This design was run with a modified .lib file in place of the original IHP SG13G2 PDK's. Gate delays, capacitances and power were changed (see the excerpt below), so these are not the results of the original IHP SG13G2. The PDK's .lef, .gds and wire RC files are unchanged.

--- src/rtl/ramb4_s2_port_arb.sv ---
// Round-robin arbiter for two requesters sharing port A of a 2048x2 block RAM.
// Define RAMB4_ARB_CLEAR_EN to zero-fill (CLR_VALUE) the whole array after reset.
module ramb4_s2_port_arb #(
  parameter int                ADDR_W    = 11,
  parameter int                DATA_W    = 2,
  parameter bit                PRIO_INIT = 1'b0,
  parameter logic [DATA_W-1:0] CLR_VALUE = '0
) (
  input  logic              CLKA,
  input  logic              RSTB,
  input  logic              req0,
  input  logic              we0,
  input  logic [ADDR_W-1:0] addr0,
  input  logic [DATA_W-1:0] din0,
  output logic              gnt0,
  output logic              rvalid0,
  input  logic              req1,
  input  logic              we1,
  input  logic [ADDR_W-1:0] addr1,
  input  logic [DATA_W-1:0] din1,
  output logic              gnt1,
  output logic              rvalid1,
  output logic [DATA_W-1:0] rdata,
  output logic              busy,
  output logic              ram_en,
  output logic              ram_we,
  output logic              ram_rst,
  output logic [ADDR_W-1:0] ram_addr,
  output logic [DATA_W-1:0] ram_di,
  input  logic [DATA_W-1:0] ram_do
);

  logic last_gnt_reg, last_gnt_next;
  logic rvalid0_reg, rvalid1_reg;
  logic serve;

`ifdef RAMB4_ARB_CLEAR_EN
  typedef enum logic {ST_CLEAR, ST_SERVE} state_t;
  state_t            state_reg, state_next;
  logic [ADDR_W-1:0] clr_cnt_reg, clr_cnt_next;

  always_ff @(posedge CLKA) begin
    if (RSTB) begin
      state_reg   <= ST_CLEAR;
      clr_cnt_reg <= '0;
    end else begin
      state_reg   <= state_next;
      clr_cnt_reg <= clr_cnt_next;
    end
  end

  always_comb begin
    state_next   = state_reg;
    clr_cnt_next = clr_cnt_reg;
    if (state_reg == ST_CLEAR) begin
      clr_cnt_next = clr_cnt_reg + 1'b1;
      if (&clr_cnt_reg)
        state_next = ST_SERVE;
    end
  end

  assign serve = (state_reg == ST_SERVE);
`else
  assign serve = 1'b1;
`endif

  // Contended cycle goes to whoever did not win last; lone requests win outright.
  always_comb begin
    gnt0 = 1'b0;
    gnt1 = 1'b0;
    if (serve) begin
      if (req0 && req1) begin
        if (last_gnt_reg)
          gnt0 = 1'b1;
        else
          gnt1 = 1'b1;
      end else begin
        gnt0 = req0;
        gnt1 = req1;
      end
    end
  end

  always_comb begin
    ram_en        = gnt0 | gnt1;
    ram_we        = 1'b0;
    ram_addr      = '0;
    ram_di        = CLR_VALUE;
    last_gnt_next = last_gnt_reg;
    if (gnt1) begin
      ram_we        = we1;
      ram_addr      = addr1;
      ram_di        = din1;
      last_gnt_next = 1'b1;
    end else if (gnt0) begin
      ram_we        = we0;
      ram_addr      = addr0;
      ram_di        = din0;
      last_gnt_next = 1'b0;
    end
`ifdef RAMB4_ARB_CLEAR_EN
    if (!serve) begin
      ram_en   = 1'b1;
      ram_we   = 1'b1;
      ram_addr = clr_cnt_reg;
      ram_di   = CLR_VALUE;
    end
`endif
  end

  always_ff @(posedge CLKA) begin
    if (RSTB) begin
      last_gnt_reg <= ~PRIO_INIT;
      rvalid0_reg  <= 1'b0;
      rvalid1_reg  <= 1'b0;
    end else begin
      last_gnt_reg <= last_gnt_next;
      rvalid0_reg  <= gnt0 & ~we0;
      rvalid1_reg  <= gnt1 & ~we1;
    end
  end

  assign rvalid0 = rvalid0_reg;
  assign rvalid1 = rvalid1_reg;
  assign rdata   = ram_do;
  assign busy    = ~serve;
  assign ram_rst = 1'b0;

endmodule

--- config.mk ---
export PLATFORM = ihp-sg13g2
export DESIGN_NAME = ramb4_s2_port_arb
export DESIGN_NICKNAME = d
export VERILOG_FILES = /design/src/rtl/ramb4_s2_port_arb.sv
export SDC_FILE = /design/constraint.sdc
export NUM_CORES = 1
export LEC_CHECK = 0
export BUFFER_PORTS_ARGS = -buffer_cell sg13g2_buf_4
export CORE_AREA = 30 30 93 96
export DETAILED_ROUTE_END_ITERATION = 10
export DIE_AREA = 0 0 123 126
export GPL_ROUTABILITY_DRIVEN = 0
export LIB_FILES = /design/modified/sg13g2_stdcell_typ_1p20V_25C.lib
export PLACE_DENSITY = 0.49
export RECOVER_POWER = 50
export SLEW_MARGIN = 20
export SYNTH_ARGS = -nofsm -noshare
export SYNTH_HDL_FRONTEND = slang
export SYNTH_SLANG_ARGS = --single-unit
--- constraint.sdc ---
create_clock -name CLKA -period 0.8 [get_ports CLKA]
set_input_delay 0.2 -clock CLKA [delete_from_list [all_inputs] [get_ports CLKA]]
set_output_delay 0.2 -clock CLKA [all_outputs]
set_load 0.05 [all_outputs]
--- ihp-sg13g2_excerpts/config.mk ---
# Some lines of ihp-sg13g2/config.mk
# A value set with ?= is a default, which the design's own settings replace.
export DONT_USE_CELLS += \
sg13g2_lgcp_1 \
sg13g2_sighold \
sg13g2_slgcp_1 \
sg13g2_dfrbp_2
export CORE_MARGIN ?= 17.5
export PLACE_DENSITY ?= 0.65
export MIN_ROUTING_LAYER    ?= Metal2
export MAX_ROUTING_LAYER    ?= Metal5
--- ihp-sg13g2_excerpts/tech.lef ---
# Some lines of ihp-sg13g2/lef/sg13g2_tech.lef
LAYER Metal2
  TYPE ROUTING ;
  DIRECTION VERTICAL ;
  PITCH 0.48 ;
  WIDTH 0.20 ;
END Metal2
LAYER Metal3
  TYPE ROUTING ;
  DIRECTION HORIZONTAL ;
  PITCH 0.42 ;
  WIDTH 0.20 ;
END Metal3
LAYER Metal4
  TYPE ROUTING ;
  DIRECTION VERTICAL ;
  PITCH 0.48 ;
  WIDTH 0.20 ;
END Metal4
LAYER Metal5
  TYPE ROUTING ;
  DIRECTION HORIZONTAL ;
  PITCH 0.42 ;
  WIDTH 0.20 ;
END Metal5
# Some lines of ihp-sg13g2/lef/sg13g2_stdcell.lef
SITE CoreSite
  CLASS CORE ;
  SIZE 0.48 BY 3.78 ;
END CoreSite
--- ihp-sg13g2_excerpts/setRC.tcl ---
# Some lines of ihp-sg13g2/setRC.tcl
# Resistance in kohm and capacitance in pF, per um of wire. Final timing uses extracted values instead.
set_layer_rc -layer Metal2 -resistance 2.53519E-03 -capacitance 1.69121E-04
set_layer_rc -layer Metal3 -resistance 1.54329E-03 -capacitance 1.82832E-04
set_layer_rc -layer Metal4 -resistance 6.31424E-04 -capacitance 1.66454E-04
set_layer_rc -layer Metal5 -resistance 6.84051E-04 -capacitance 8.57431E-05
set_wire_rc -signal -resistance 2.07259E-03 -capacitance 1.73072E-04
set_wire_rc -clock -resistance 2.48603E-03 -capacitance 1.44812E-04
--- ihp-sg13g2_excerpts/modified/cells.lib ---
/* Modified .lib (not the original IHP SG13G2 values) */
/* An excerpt, not the whole library; the values are the modified ones that the flow read. Cells:
   for some kinds of gate, the type with the most total area after synthesis of run 1. Some cells of
   the worst setup path after layout of run 1 are included. Delay tables are given for some arcs of
   that path, cut to the rows and columns near its slews and loads. Where several tables fit an
   arc's edges, the slowest sets its delay; tables that set no delay on this path are left out.
   Further tables are examples, with their first few index points only. Everything else is left out.
   */
/* /design/modified/sg13g2_stdcell_typ_1p20V_25C.lib (modified) */
library (sg13g2_stdcell_typ_1p20V_25C) {
  delay_model : table_lookup;
  capacitive_load_unit (1,pf);
  leakage_power_unit : "1pW";
  time_unit : "1ns";
  voltage_unit : "1V";
  nom_voltage : 1.2;
  power_lut_template (POWER_7x7ds1) {
    variable_1 : input_transition_time;
    variable_2 : total_output_net_capacitance;
  }
  lu_table_template (TIMING_DELAY_7x7ds1) {
    variable_1 : input_net_transition;
    variable_2 : total_output_net_capacitance;
  }
  power_lut_template (passive_POWER_7x1ds1) {
    variable_1 : input_transition_time;
  }
  cell (sg13g2_a21o_1) {
    area : 12.7008;
    cell_leakage_power : 158.296;
    pin (X) {
      direction : "output";
      function : "((A1*A2)+B1)";
      max_capacitance : 0.3;
      timing () {
        related_pin : "A1";
        timing_sense : positive_unate;
        timing_type : combinational;
        when : "!B1";
        cell_rise (TIMING_DELAY_7x7ds1) {
          index_1 ("0.0186, 0.0966, 0.174");
          index_2 ("0.001, 0.0234, 0.039");
          values ( \
            "0.0573458, 0.107537, 0.138786", \
            "0.0828165, 0.133096, 0.16433", \
            "0.100868, 0.151944, 0.183203" \
          );
        }
      }
      internal_power () {
        related_pin : "B1";
        rise_power (POWER_7x7ds1) {
          index_1 ("0.0186, 0.0966");
          index_2 ("0.001, 0.0234, 0.039");
          values ( \
            "0.00331625, 0.00353705, 0.00353782", \
            "0.00312733, 0.00331473, 0.00338588" \
          );
        }
      }
    }
    pin (A1) {
      direction : "input";
      capacitance : 0.00201101;
    }
    pin (A2) {
      direction : "input";
      capacitance : 0.00207743;
    }
    pin (B1) {
      direction : "input";
      capacitance : 0.00194741;
    }
  }
  cell (sg13g2_a21oi_2) {
    area : 14.5152;
    pin (Y) {
      direction : "output";
      function : "!((A1*A2)+B1)";
      max_capacitance : 0.6;
      timing () {
        related_pin : "A1";
        timing_sense : negative_unate;
        timing_type : combinational;
        cell_rise (TIMING_DELAY_7x7ds1) {
          index_1 ("0.0186, 0.0966, 0.174");
          index_2 ("0.001, 0.0468");
          values ( \
            "0.0303093, 0.126749", \
            "0.0477815, 0.149734", \
            "0.0569701, 0.168995" \
          );
        }
      }
    }
    pin (A1) {
      direction : "input";
      capacitance : 0.00430165;
    }
    pin (A2) {
      direction : "input";
      capacitance : 0.00449941;
    }
    pin (B1) {
      direction : "input";
      capacitance : 0.00417368;
    }
  }
  cell (sg13g2_and3_1) {
    area : 12.7008;
    cell_leakage_power : 237.592;
    pin (X) {
      direction : "output";
      function : "(A*B*C)";
      max_capacitance : 0.3;
      timing () {
        related_pin : "A";
        timing_sense : positive_unate;
        timing_type : combinational;
        cell_rise (TIMING_DELAY_7x7ds1) {
          index_1 ("0.0186, 0.0966, 0.174");
          index_2 ("0.001, 0.0234, 0.039");
          values ( \
            "0.0566373, 0.10427, 0.131967", \
            "0.076671, 0.124625, 0.152503", \
            "0.0912549, 0.140176, 0.168068" \
          );
        }
      }
      internal_power () {
        related_pin : "C";
        rise_power (POWER_7x7ds1) {
          index_1 ("0.0186, 0.0966");
          index_2 ("0.001, 0.0234");
          values ( \
            "0.007778, 0.0080562", \
            "0.0076097, 0.00788942" \
          );
        }
      }
    }
    pin (A) {
      direction : "input";
      capacitance : 0.00268786;
    }
    pin (B) {
      direction : "input";
      capacitance : 0.00266527;
    }
    pin (C) {
      direction : "input";
      capacitance : 0.00267383;
    }
  }
  cell (sg13g2_buf_2) {
    area : 9.072;
    pin (X) {
      direction : "output";
      function : "A";
      max_capacitance : 0.6;
      timing () {
        related_pin : "A";
        timing_sense : positive_unate;
        timing_type : combinational;
        cell_fall (TIMING_DELAY_7x7ds1) {
          index_1 ("0.0186, 0.0966");
          index_2 ("0.001, 0.0468");
          values ( \
            "0.0494486, 0.0992801", \
            "0.0788362, 0.129721" \
          );
        }
      }
    }
    pin (A) {
      direction : "input";
      capacitance : 0.00204302;
    }
  }
  cell (sg13g2_buf_8) {
    area : 23.5872;
    cell_leakage_power : 1274.55;
    pin (X) {
      direction : "output";
      function : "A";
      max_capacitance : 2.4;
    }
    pin (A) {
      direction : "input";
      capacitance : 0.00668131;
    }
  }
  cell (sg13g2_dfrbpq_1) {
    area : 48.9888;
    cell_leakage_power : 627.935;
    pin (Q) {
      direction : "output";
      function : "IQ";
      max_capacitance : 0.3;
    }
    pin (CLK) {
      direction : "input";
      capacitance : 0.00210496;
      internal_power () {
        rise_power (passive_POWER_7x1ds1) {
          index_1 ("0.0186, 0.0966, 0.174");
          values ( \
            "0.0111573, 0.0107671, 0.0107938" \
          );
        }
      }
    }
    pin (D) {
      direction : "input";
      capacitance : 0.00107891;
    }
    pin (RESET_B) {
      direction : "input";
      capacitance : 0.00386586;
    }
    ff (IQ,IQN) {
      clear : "RESET_B'";
      clocked_on : "CLK";
      next_state : "D";
    }
  }
  cell (sg13g2_dfrbpq_2) {
    area : 50.8032;
    pin (Q) {
      direction : "output";
      function : "IQ";
      max_capacitance : 0.6;
      timing () {
        related_pin : "CLK";
        timing_sense : non_unate;
        timing_type : rising_edge;
        cell_fall (TIMING_DELAY_7x7ds1) {
          index_1 ("0.0186, 0.0966, 0.174");
          index_2 ("0.001, 0.0468");
          values ( \
            "0.160124, 0.220002", \
            "0.196198, 0.256007", \
            "0.2205, 0.280305" \
          );
        }
      }
    }
    pin (CLK) {
      direction : "input";
      capacitance : 0.00211209;
    }
    pin (D) {
      direction : "input";
      capacitance : 0.00108169;
    }
    pin (RESET_B) {
      direction : "input";
      capacitance : 0.00389935;
    }
    ff (IQ,IQN) {
      clear : "RESET_B'";
      clocked_on : "CLK";
      next_state : "D";
    }
  }
  cell (sg13g2_inv_1) {
    area : 5.4432;
    cell_leakage_power : 107.105;
    pin (Y) {
      direction : "output";
      function : "!(A)";
      max_capacitance : 0.3;
      timing () {
        related_pin : "A";
        timing_sense : negative_unate;
        timing_type : combinational;
        cell_rise (TIMING_DELAY_7x7ds1) {
          index_1 ("0.0186, 0.0966, 0.174");
          index_2 ("0.001, 0.0234");
          values ( \
            "0.0123388, 0.0509381", \
            "0.0239, 0.0764274", \
            "0.0296756, 0.096618" \
          );
        }
      }
    }
    pin (A) {
      direction : "input";
      capacitance : 0.00260938;
    }
  }
  cell (sg13g2_nand2b_2) {
    area : 14.5152;
    cell_leakage_power : 299.419;
    pin (Y) {
      direction : "output";
      function : "!(!A_N*B)";
      max_capacitance : 0.6;
      timing () {
        related_pin : "A_N";
        timing_sense : positive_unate;
        timing_type : combinational;
        cell_rise (TIMING_DELAY_7x7ds1) {
          index_1 ("0.0186, 0.0966");
          index_2 ("0.001, 0.0468");
          values ( \
            "0.0454933, 0.0912741", \
            "0.0719004, 0.118102" \
          );
        }
      }
    }
    pin (A_N) {
      direction : "input";
      capacitance : 0.00200171;
    }
    pin (B) {
      direction : "input";
      capacitance : 0.00511025;
    }
  }
  cell (sg13g2_nor2_1) {
    area : 7.2576;
    cell_leakage_power : 79.6066;
    pin (Y) {
      direction : "output";
      function : "!(A+B)";
      max_capacitance : 0.3;
      timing () {
        related_pin : "A";
        timing_sense : negative_unate;
        timing_type : combinational;
        cell_rise (TIMING_DELAY_7x7ds1) {
          index_1 ("0.0186, 0.0966, 0.174");
          index_2 ("0.001, 0.0234");
          values ( \
            "0.0260077, 0.107209", \
            "0.0406786, 0.126505", \
            "0.0486502, 0.143342" \
          );
        }
      }
    }
    pin (A) {
      direction : "input";
      capacitance : 0.00322312;
    }
    pin (B) {
      direction : "input";
      capacitance : 0.0030942;
    }
  }
  cell (sg13g2_or2_1) {
    area : 9.072;
    cell_leakage_power : 166.598;
    pin (X) {
      direction : "output";
      function : "(A+B)";
      max_capacitance : 0.3;
      timing () {
        related_pin : "A";
        timing_sense : positive_unate;
        timing_type : combinational;
        cell_rise (TIMING_DELAY_7x7ds1) {
          index_1 ("0.0186, 0.0966, 0.174");
          index_2 ("0.001, 0.0234");
          values ( \
            "0.0377657, 0.0819685", \
            "0.0626654, 0.107219", \
            "0.078723, 0.123859" \
          );
        }
      }
    }
    pin (A) {
      direction : "input";
      capacitance : 0.00172812;
    }
    pin (B) {
      direction : "input";
      capacitance : 0.00160798;
    }
  }
  cell (sg13g2_tiehi) {
    area : 7.2576;
    cell_leakage_power : 116.132;
    pin (L_HI) {
      direction : "output";
      function : "1";
    }
  }
}
Results with the modified .lib:
# Cells and area after synthesis of run 1, for the excerpt's cell types
synth_cell_usage:
  columns: ["cell", "count", "area_um2"]
  rows:
  - ["a21o_1", 14, 177.8]
  - ["and3_1", 14, 177.8]
  - ["dfrbpq_1", 3, 147.0]
  - ["buf_8", 2, 47.2]
  - ["a21oi_2", 1, 14.5]
  - ["nand2b_2", 1, 14.5]
  - ["nor2_1", 2, 14.5]
  - ["buf_2", 1, 9.1]
  - ["or2_1", 1, 9.1]
  - ["tiehi", 1, 7.3]
  - ["inv_1", 1, 5.4]
  - ["types not in the excerpt (6)", 11, 130.6]
  - ["total", 52, 754.8]

# Slew, load and delay along the final worst setup path of run 1
# Extracted parasitics: loads include the wires, and delays are computed at the effective capacitance, not at the whole load.
layout_path_start:
  path_type: "register -> output"
  launch_clock_arrival_ns: 0.1064
layout_arcs:
  columns: ["cell", "pins", "edge_in_out", "input_wire_delay_ns", "input_transition_ns", "fanout", "load_pF", "cell_delay_ns", "t_out_ns"]
  rows:
  - ["dfrbpq_2", "CLK->Q", "rise->fall", 0.0000, 0.0230, 2, 0.0086, 0.1722, 0.2786]
  - ["buf_2", "A->X", "fall->fall", 0.0001, 0.0262, 2, 0.0072, 0.0590, 0.3378]
  - ["a21oi_2", "A1->Y", "fall->rise", 0.0000, 0.0197, 3, 0.0242, 0.0794, 0.4172]
  - ["buf_8", "A->X", "rise->rise", 0.0002, 0.0862, 6, 0.0242, 0.0792, 0.4966]
  - ["a21o_1", "A1->X", "rise->rise", 0.0002, 0.0227, 1, 0.0092, 0.0769, 0.5737]
  - ["buf_8", "A->X", "rise->rise", 0.0001, 0.0357, 1, 0.0574, 0.0692, 0.6431]
layout_capture:
  arrival_time_ns: 0.6444
  required_ns: 0.6000
  path_slack_ns: -0.0444

Results with the modified .lib:
==> flow_metrics.env, run 1 <==
export IMPL_critPathArrivalTime_ns=0.64
export IMPL_overflow=0
export IMPL_synth_top_area_share_pct=23.56
export IMPL_power_density_nw_per_um2=459.8
export IMPL_yosys_warnings=1
export IMPL_fp_dieW_um=123
export IMPL_synthXorXnorAreaFrac_pct=0
export IMPL_fin_util_pct=42.85
export IMPL_seq_area_um2=148.8
export IMPL_clk_pin_slew_ns=0.02
export IMPL_drv_fanout=0
export IMPL_slowest_stage="dfrbpq_2"
export IMPL_coreArea_um2=4010
export IMPL_multi_input_area_um2=457.2
export IMPL_vias=534
export IMPL_start_kind="flip-flop"
export IMPL_fin_crit_ns=0.8444
export IMPL_syn2layout_area_growth_pct=127.6
export IMPL_drt_vias_per_instance=4.684
export IMPL_ys_seq_elements=3
export IMPL_cts_tree="built"
export IMPL_power_mw=0.7900
export IMPL_netlist_area_um2=754.8
export IMPL_whs_ns=0.2379
export IMPL_post_dp_hpwl_mm=3.201
export IMPL_fin_skew_ns=0.003320
export IMPL_hold_viol=0
export IMPL_status="finished, violations left"
export IMPL_drive_gt1_share_pct=57.02
export IMPL_ios=57
export IMPL_grt_max_degree=8
export IMPL_grt_pass1_wl_mm=5.018
export IMPL_synthTopCellsByArea="a21o_1 (24%), and3_1 (24%), dfrbpq_1 (19%), buf_8 (6.3%), buf_16 (6.0%)"
export IMPL_cts_htree_levels=1
export IMPL_critPathKind="reg -> out"
export IMPL_rsz0062_at_grt="true"
export IMPL_cp_max_fo=6
export IMPL_cts_num_sinks=3
export IMPL_tightest_slew_ns=0.08622
export IMPL_leakagePower_nw=311.4
export IMPL_nFillCells=271
export IMPL_ir_worst_vdd_mv=2.374
export IMPL_maxCapViolations=0
export IMPL_n_antenna_cell=0
export IMPL_firstDrtPassIters=4
export IMPL_synth_compound_area_share_pct=25.48
export IMPL_synth_simple_area_share_pct=35.10
export IMPL_setup_worst_path_end_class="output port"
export IMPL_cp_required_ns=0.60
export IMPL_path_buf_inv=3
export IMPL_netlist_cell_type_count=17
export IMPL_initial_utilization_pct=18.82
export IMPL_cpLargestDelayFamily="buffers and inverters"
export IMPL_drtAntennaViolNets=0
export IMPL_numCtsBuffers=3
export IMPL_wl_mm=3.600
export IMPL_route_detailed_drc=0
export IMPL_synthCells=52
export IMPL_grt_pass1_vias=612
export IMPL_yosysTopAreaCell="a21o_1"
export IMPL_max_stage_delay_ns=0.17
export IMPL_period_share_pct=105.6
export IMPL_synth_avg_cell_area_um2=14.52
export IMPL_clock_latency_ns=0.11
export IMPL_nets=149
export IMPL_drtIter0Drc=17
export IMPL_antenna_found_initial=0
export IMPL_fmax_ghz=1.184
export IMPL_slew_viol_final=0
export IMPL_ctsHoldBuffers=0
export IMPL_setup_viol=14
export IMPL_grt_total_usage_pct=3.189
export IMPL_drt_wirelength_per_cell_um=31.58
export IMPL_cp_cell_sequence="buf_2 -> a21oi_2 -> buf_8 -> a21o_1 -> buf_8"
export IMPL_seq_area_frac_synth_pct=19.47
export IMPL_fin_tns_setup_ns=-0.5508
export IMPL_num_tap_cells=0
export IMPL_clockBufferDepth=2
export IMPL_dieArea_um2=15500
export IMPL_num_rows=17
export IMPL_die_h_um=126
export IMPL_min_path_type="in -> reg"
export IMPL_cts_root_buffer="buf_2"
export IMPL_violations="negative setup slack"
export IMPL_io_buffers=50
export IMPL_synthMuxAreaShare_pct=0
export IMPL_setup_ws_ns=-0.04445
export IMPL_synth_comb_area_leader="simple AND/OR/NAND/NOR gates"
export IMPL_slew_limit_headroom_pct=96.56
export IMPL_crit_top_cell="buf_8"
## Yosys cell counts
cell type  number
nand3b_1        1
a21oi_2         1
buf_2           1
or2_1           1
and3_1         14
inv_1           1
nand2b_2        1
buf_1           4
nor2_1          2
buf_16          1
buf_8           2
dfrbpq_1        3
nand2b_1        1
and2_1          3
a21o_1         14
tiehi           1
tielo           1
## worst reg2reg max path: stages, from the launching register on
cell      delay (ns)
dfrbpq_2        0.17
buf_2           0.06
a21oi_2         0.08
buf_8           0.08
buf_1           0.05
and2_1          0.05
## per-stage QoR
step	instance area, µm²	setup WS (ns)	cells
floorplan	776.6	0.01941	55
global placement	1462	0.01810	108
detailed placement	1462	0.01159	108
CTS	1673	-0.05463	114
global route	1718	-0.08602	114
finish	1718	-0.04445	114
## routing by layer
| metal | track usage [%] | vias up | routed length (µm) |
|---|---|---|---|
| Metal5 | 0 | - | 0 |
| Metal4 | 0 | 0 | 16 |
| Metal3 | 4.502 | 4 | 1355 |
| Metal2 | 8.814 | 233 | 2228 |
| Metal1 | - | 297 | - |
## placed cells by master (no fill, tap or decap), types with 3 or more instances in the layout
| cell | count |
|---|---|
| and2_1 | 3 |
| buf_1 | 5 |
| buf_2 | 7 |
| buf_8 | 19 |
| a21o_1 | 14 |
| tiehi | 3 |
| and3_1 | 14 |
| buf_4 | 36 |
## layout make-up
cell class                      count  share of cell area [%]
Multi-Input combinational cell     38                   26.61
Timing Repair Buffer               63                   60.19
Tie cell                            5                   2.112
Sequential cell                     3                   8.659
Inverter                            1                  0.3168
Clock buffer                        4                   2.112
## power breakdown
group          switching [mW]  internal, mW
Sequential            0.00175         0.212
Clock                  0.0431        0.0823
Combinational           0.223         0.228
Total                   0.268         0.522
## final timing paths
path | startpoint | endpoint | slack [ns] | depth (start not counted)
setup / recovery | last_gnt_reg$_SDFFE_PP1P_ | ram_we | -0.04 | 5
hold / removal | we0 | rvalid0$_SDFF_PP0_ | 0.24 | 3
setup reg to reg | last_gnt_reg$_SDFFE_PP1P_ | rvalid1$_SDFF_PP0_ | 0.20 | 5
hold reg to reg | last_gnt_reg$_SDFFE_PP1P_ | last_gnt_reg$_SDFFE_PP1P_ | 0.38 | 3
## kinds of logic after synthesis
kind of cell           Yosys count
AOI/OAI and AO/OA               15
buffers and inverters            9
DFF                              3
other                            2
and+or+nand+nor                 23
## what timing repair did
| action | 4_1_cts | 5_1_grt |
|---|---|---|
| pin swaps | 7 | 7 |
| resized for setup | 18 | 5 |
| setup buffers | 2 | 0 |
| gates cloned | 0 | 0 |
| endpoints found under the setup margin | 14 | 16 |
No activity file was read; power rests on OpenSTA's default activity.
==> run 2: changes to the inputs <==
clock period = 1 ns   (was 0.8 ns; I/O delays follow)
Results with the modified .lib:
==> run 2 against run 1 <==
Effect of this change: the flow now finishes without violations; setup slack better by 0.11 ns; utilization down 7.3 points; clock-buffer cell count unchanged; critical path depth unchanged; sequential share of layout area up 1.7 points; routed wire length down 6.9%; final area down 17%; largest cell class unchanged; highest routed layer is now Metal3.
==> flow_metrics.env, run 2 (synthesis gave the netlist of run 1 again) <==
export IMPL_leakagePower_nw=338.6
export IMPL_worstHoldPathCells=3
export IMPL_wl_mm=3.352
export IMPL_mostFrequentLayoutCells="buf_4 (44), and3_1 (14), a21o_1 (14)"
export IMPL_hold_viol=0
export IMPL_tightest_slew_ns=0.1795
export IMPL_die_h_um=126
export IMPL_numCtsBuffers=3
export IMPL_drtAntennaViolNets=0
export IMPL_critPathKind="reg -> out"
export IMPL_setup_viol=0
export IMPL_period_share_pct=93.24
export IMPL_worst_r2r_endpoint="rvalid0$_SDFF_PP0_"
export IMPL_nFillCells=273
export IMPL_io_buffers=50
export IMPL_cpLargestDelayFamily="flip-flops"
export IMPL_min_delay_start="we0"
export IMPL_fin_skew_ns=0.004717
export IMPL_grt_total_usage_pct=2.919
export IMPL_post_cts_resized=0
export IMPL_final_common_cell="buf_4"
export IMPL_grt_max_degree=9
export IMPL_drt_wirelength_per_cell_um=31.04
export IMPL_ctsHoldBuffers=0
export IMPL_ir_worst_vdd_mv=1.898
export IMPL_cp_cell_sequence="nand2b_2 -> buf_2 -> and3_1 -> a21o_1 -> buf_4"
export IMPL_cp_required_ns=0.75
export IMPL_antenna_found_initial=0
export IMPL_slew_limit_headroom_pct=92.84
export IMPL_p_sw_mw=0.1990
export IMPL_route_detailed_drc=0
export IMPL_grt_pass1_vias=536
export IMPL_p_seq_share_pct=30.9
export IMPL_status="completed"
export IMPL_clockBufferDepth=2
export IMPL_whs_ns=0.2861
export IMPL_num_tap_cells=0
export IMPL_clockPowerShare_pct=18.0
export IMPL_combPwrFrac_pct=51.1
export IMPL_cts_num_sinks=3
export IMPL_fin_tns_setup_ns=0
export IMPL_cp_max_fo=6
export IMPL_rsz0062_at_grt="false"
export IMPL_drive_gt1_share_pct=50.93
export IMPL_clock_latency_ns=0.10
export IMPL_firstDrtPassIters=2
export IMPL_drtIter0Drc=21
export IMPL_dieArea_um2=15500
export IMPL_power_density_nw_per_um2=387.3
export IMPL_sw_frac_of_total_pct=36.08
export IMPL_fin_crit_ns=0.9324
export IMPL_start_kind="flip-flop"
export IMPL_drv_fanout=0
export IMPL_coreArea_um2=4010
export IMPL_p_int_mw=0.3523
export IMPL_fp_dieW_um=123
export IMPL_cts_htree_levels=1
export IMPL_syn2layout_area_growth_pct=88.70
export IMPL_n_antenna_cell=0
export IMPL_slew_viol_final=0
export IMPL_rrSetupSlack_ns=0.43
export IMPL_max_stage_delay_ns=0.19
export IMPL_slowest_stage="dfrbpq_1"
export IMPL_reg2regPathDepth=4
export IMPL_ios=57
export IMPL_drt_vias_per_instance=4.454
export IMPL_post_cts_setup_buffers=0
export IMPL_clk_pin_slew_ns=0.02
export IMPL_maxCapViolations=0
export IMPL_critPathArrivalTime_ns=0.68
export IMPL_num_rows=17
export IMPL_cts_root_buffer="buf_2"
export IMPL_r2r_start="last_gnt_reg$_SDFFE_PP1P_"
export IMPL_overflow=0
export IMPL_setup_worst_path_end_class="output port"
export IMPL_fmax_ghz=1.073
export IMPL_vias=481
export IMPL_nets=143
export IMPL_grt_pass1_wl_mm=4.608
export IMPL_post_dp_hpwl_mm=3.081
export IMPL_hold_end="rvalid0$_SDFF_PP0_"
export IMPL_initial_utilization_pct=18.82
export IMPL_path_buf_inv=2
export IMPL_min_path_type="in -> reg"
export IMPL_cts_tree="built"
[run 2: worst register-to-register path, stage by stage (launching register included)]
cell,delay [ns]
dfrbpq_1,0.19
nand2b_2,0.08
buf_2,0.08
and2_1,0.06
and2_1,0.05
[run 2: per-layer routing]
| layer | routed length [µm] | GRT usage, % |
|---|---|---|
| Metal5 | 0 | 0 |
| Metal2 | 2035 | 7.918 |
| Metal4 | 0 | 0 |
| Metal3 | 1317 | 4.232 |
[run 2: per-stage QoR]
step                power (mW)  instances  setup WS (ns)  util (%)  cell area [µm²]
finish                  0.5517        108        0.06760     35.52             1424
global route            0.5787        108       0.007485     35.52             1424
CTS                     0.5649        108        0.04897     36.52             1464
detailed placement      0.4657        104        0.07563     35.61             1428
floorplan               0.3479         55         0.1194         -            776.6
global placement        0.4657        104        0.07849     35.61             1428
[run 2: layout make-up]
class,count,area [µm²],area share (%)
tie,5,36.29,2.548
clock buffer,4,36.29,2.548
multi-input combinational,38,457.2,32.10
sequential,3,147.0,10.32
inverter,1,5.443,0.3822
timing repair buffer,57,742.1,52.10
[run 2: worst max path at each step]
stage | start | end | slack, ns | cells after the start
6_report | last_gnt_reg$_SDFFE_PP1P_ | ram_we | 0.07 | 5
5_1_grt | last_gnt_reg$_SDFFE_PP1P_ | ram_addr[9] | 0.007 | 5
4_1_cts | last_gnt_reg$_SDFFE_PP1P_ | ram_we | 0.05 | 5
3_5_place_dp | req1 | ram_addr[6] | 0.08 | 6
3_3_place_gp | req1 | ram_addr[3] | 0.08 | 6
2_1_floorplan | req0 | ram_addr[2] | 0.12 | 4
[run 2: power by group through the flow]
stage	registers (mW)	logic (mW)	clock network (mW)
CTS	0.171	0.294	0.0996
global route	0.171	0.300	0.108
global placement	0.172	0.294	0
finish	0.171	0.282	0.0991
detailed placement	0.172	0.294	0
floorplan	0.176	0.172	0
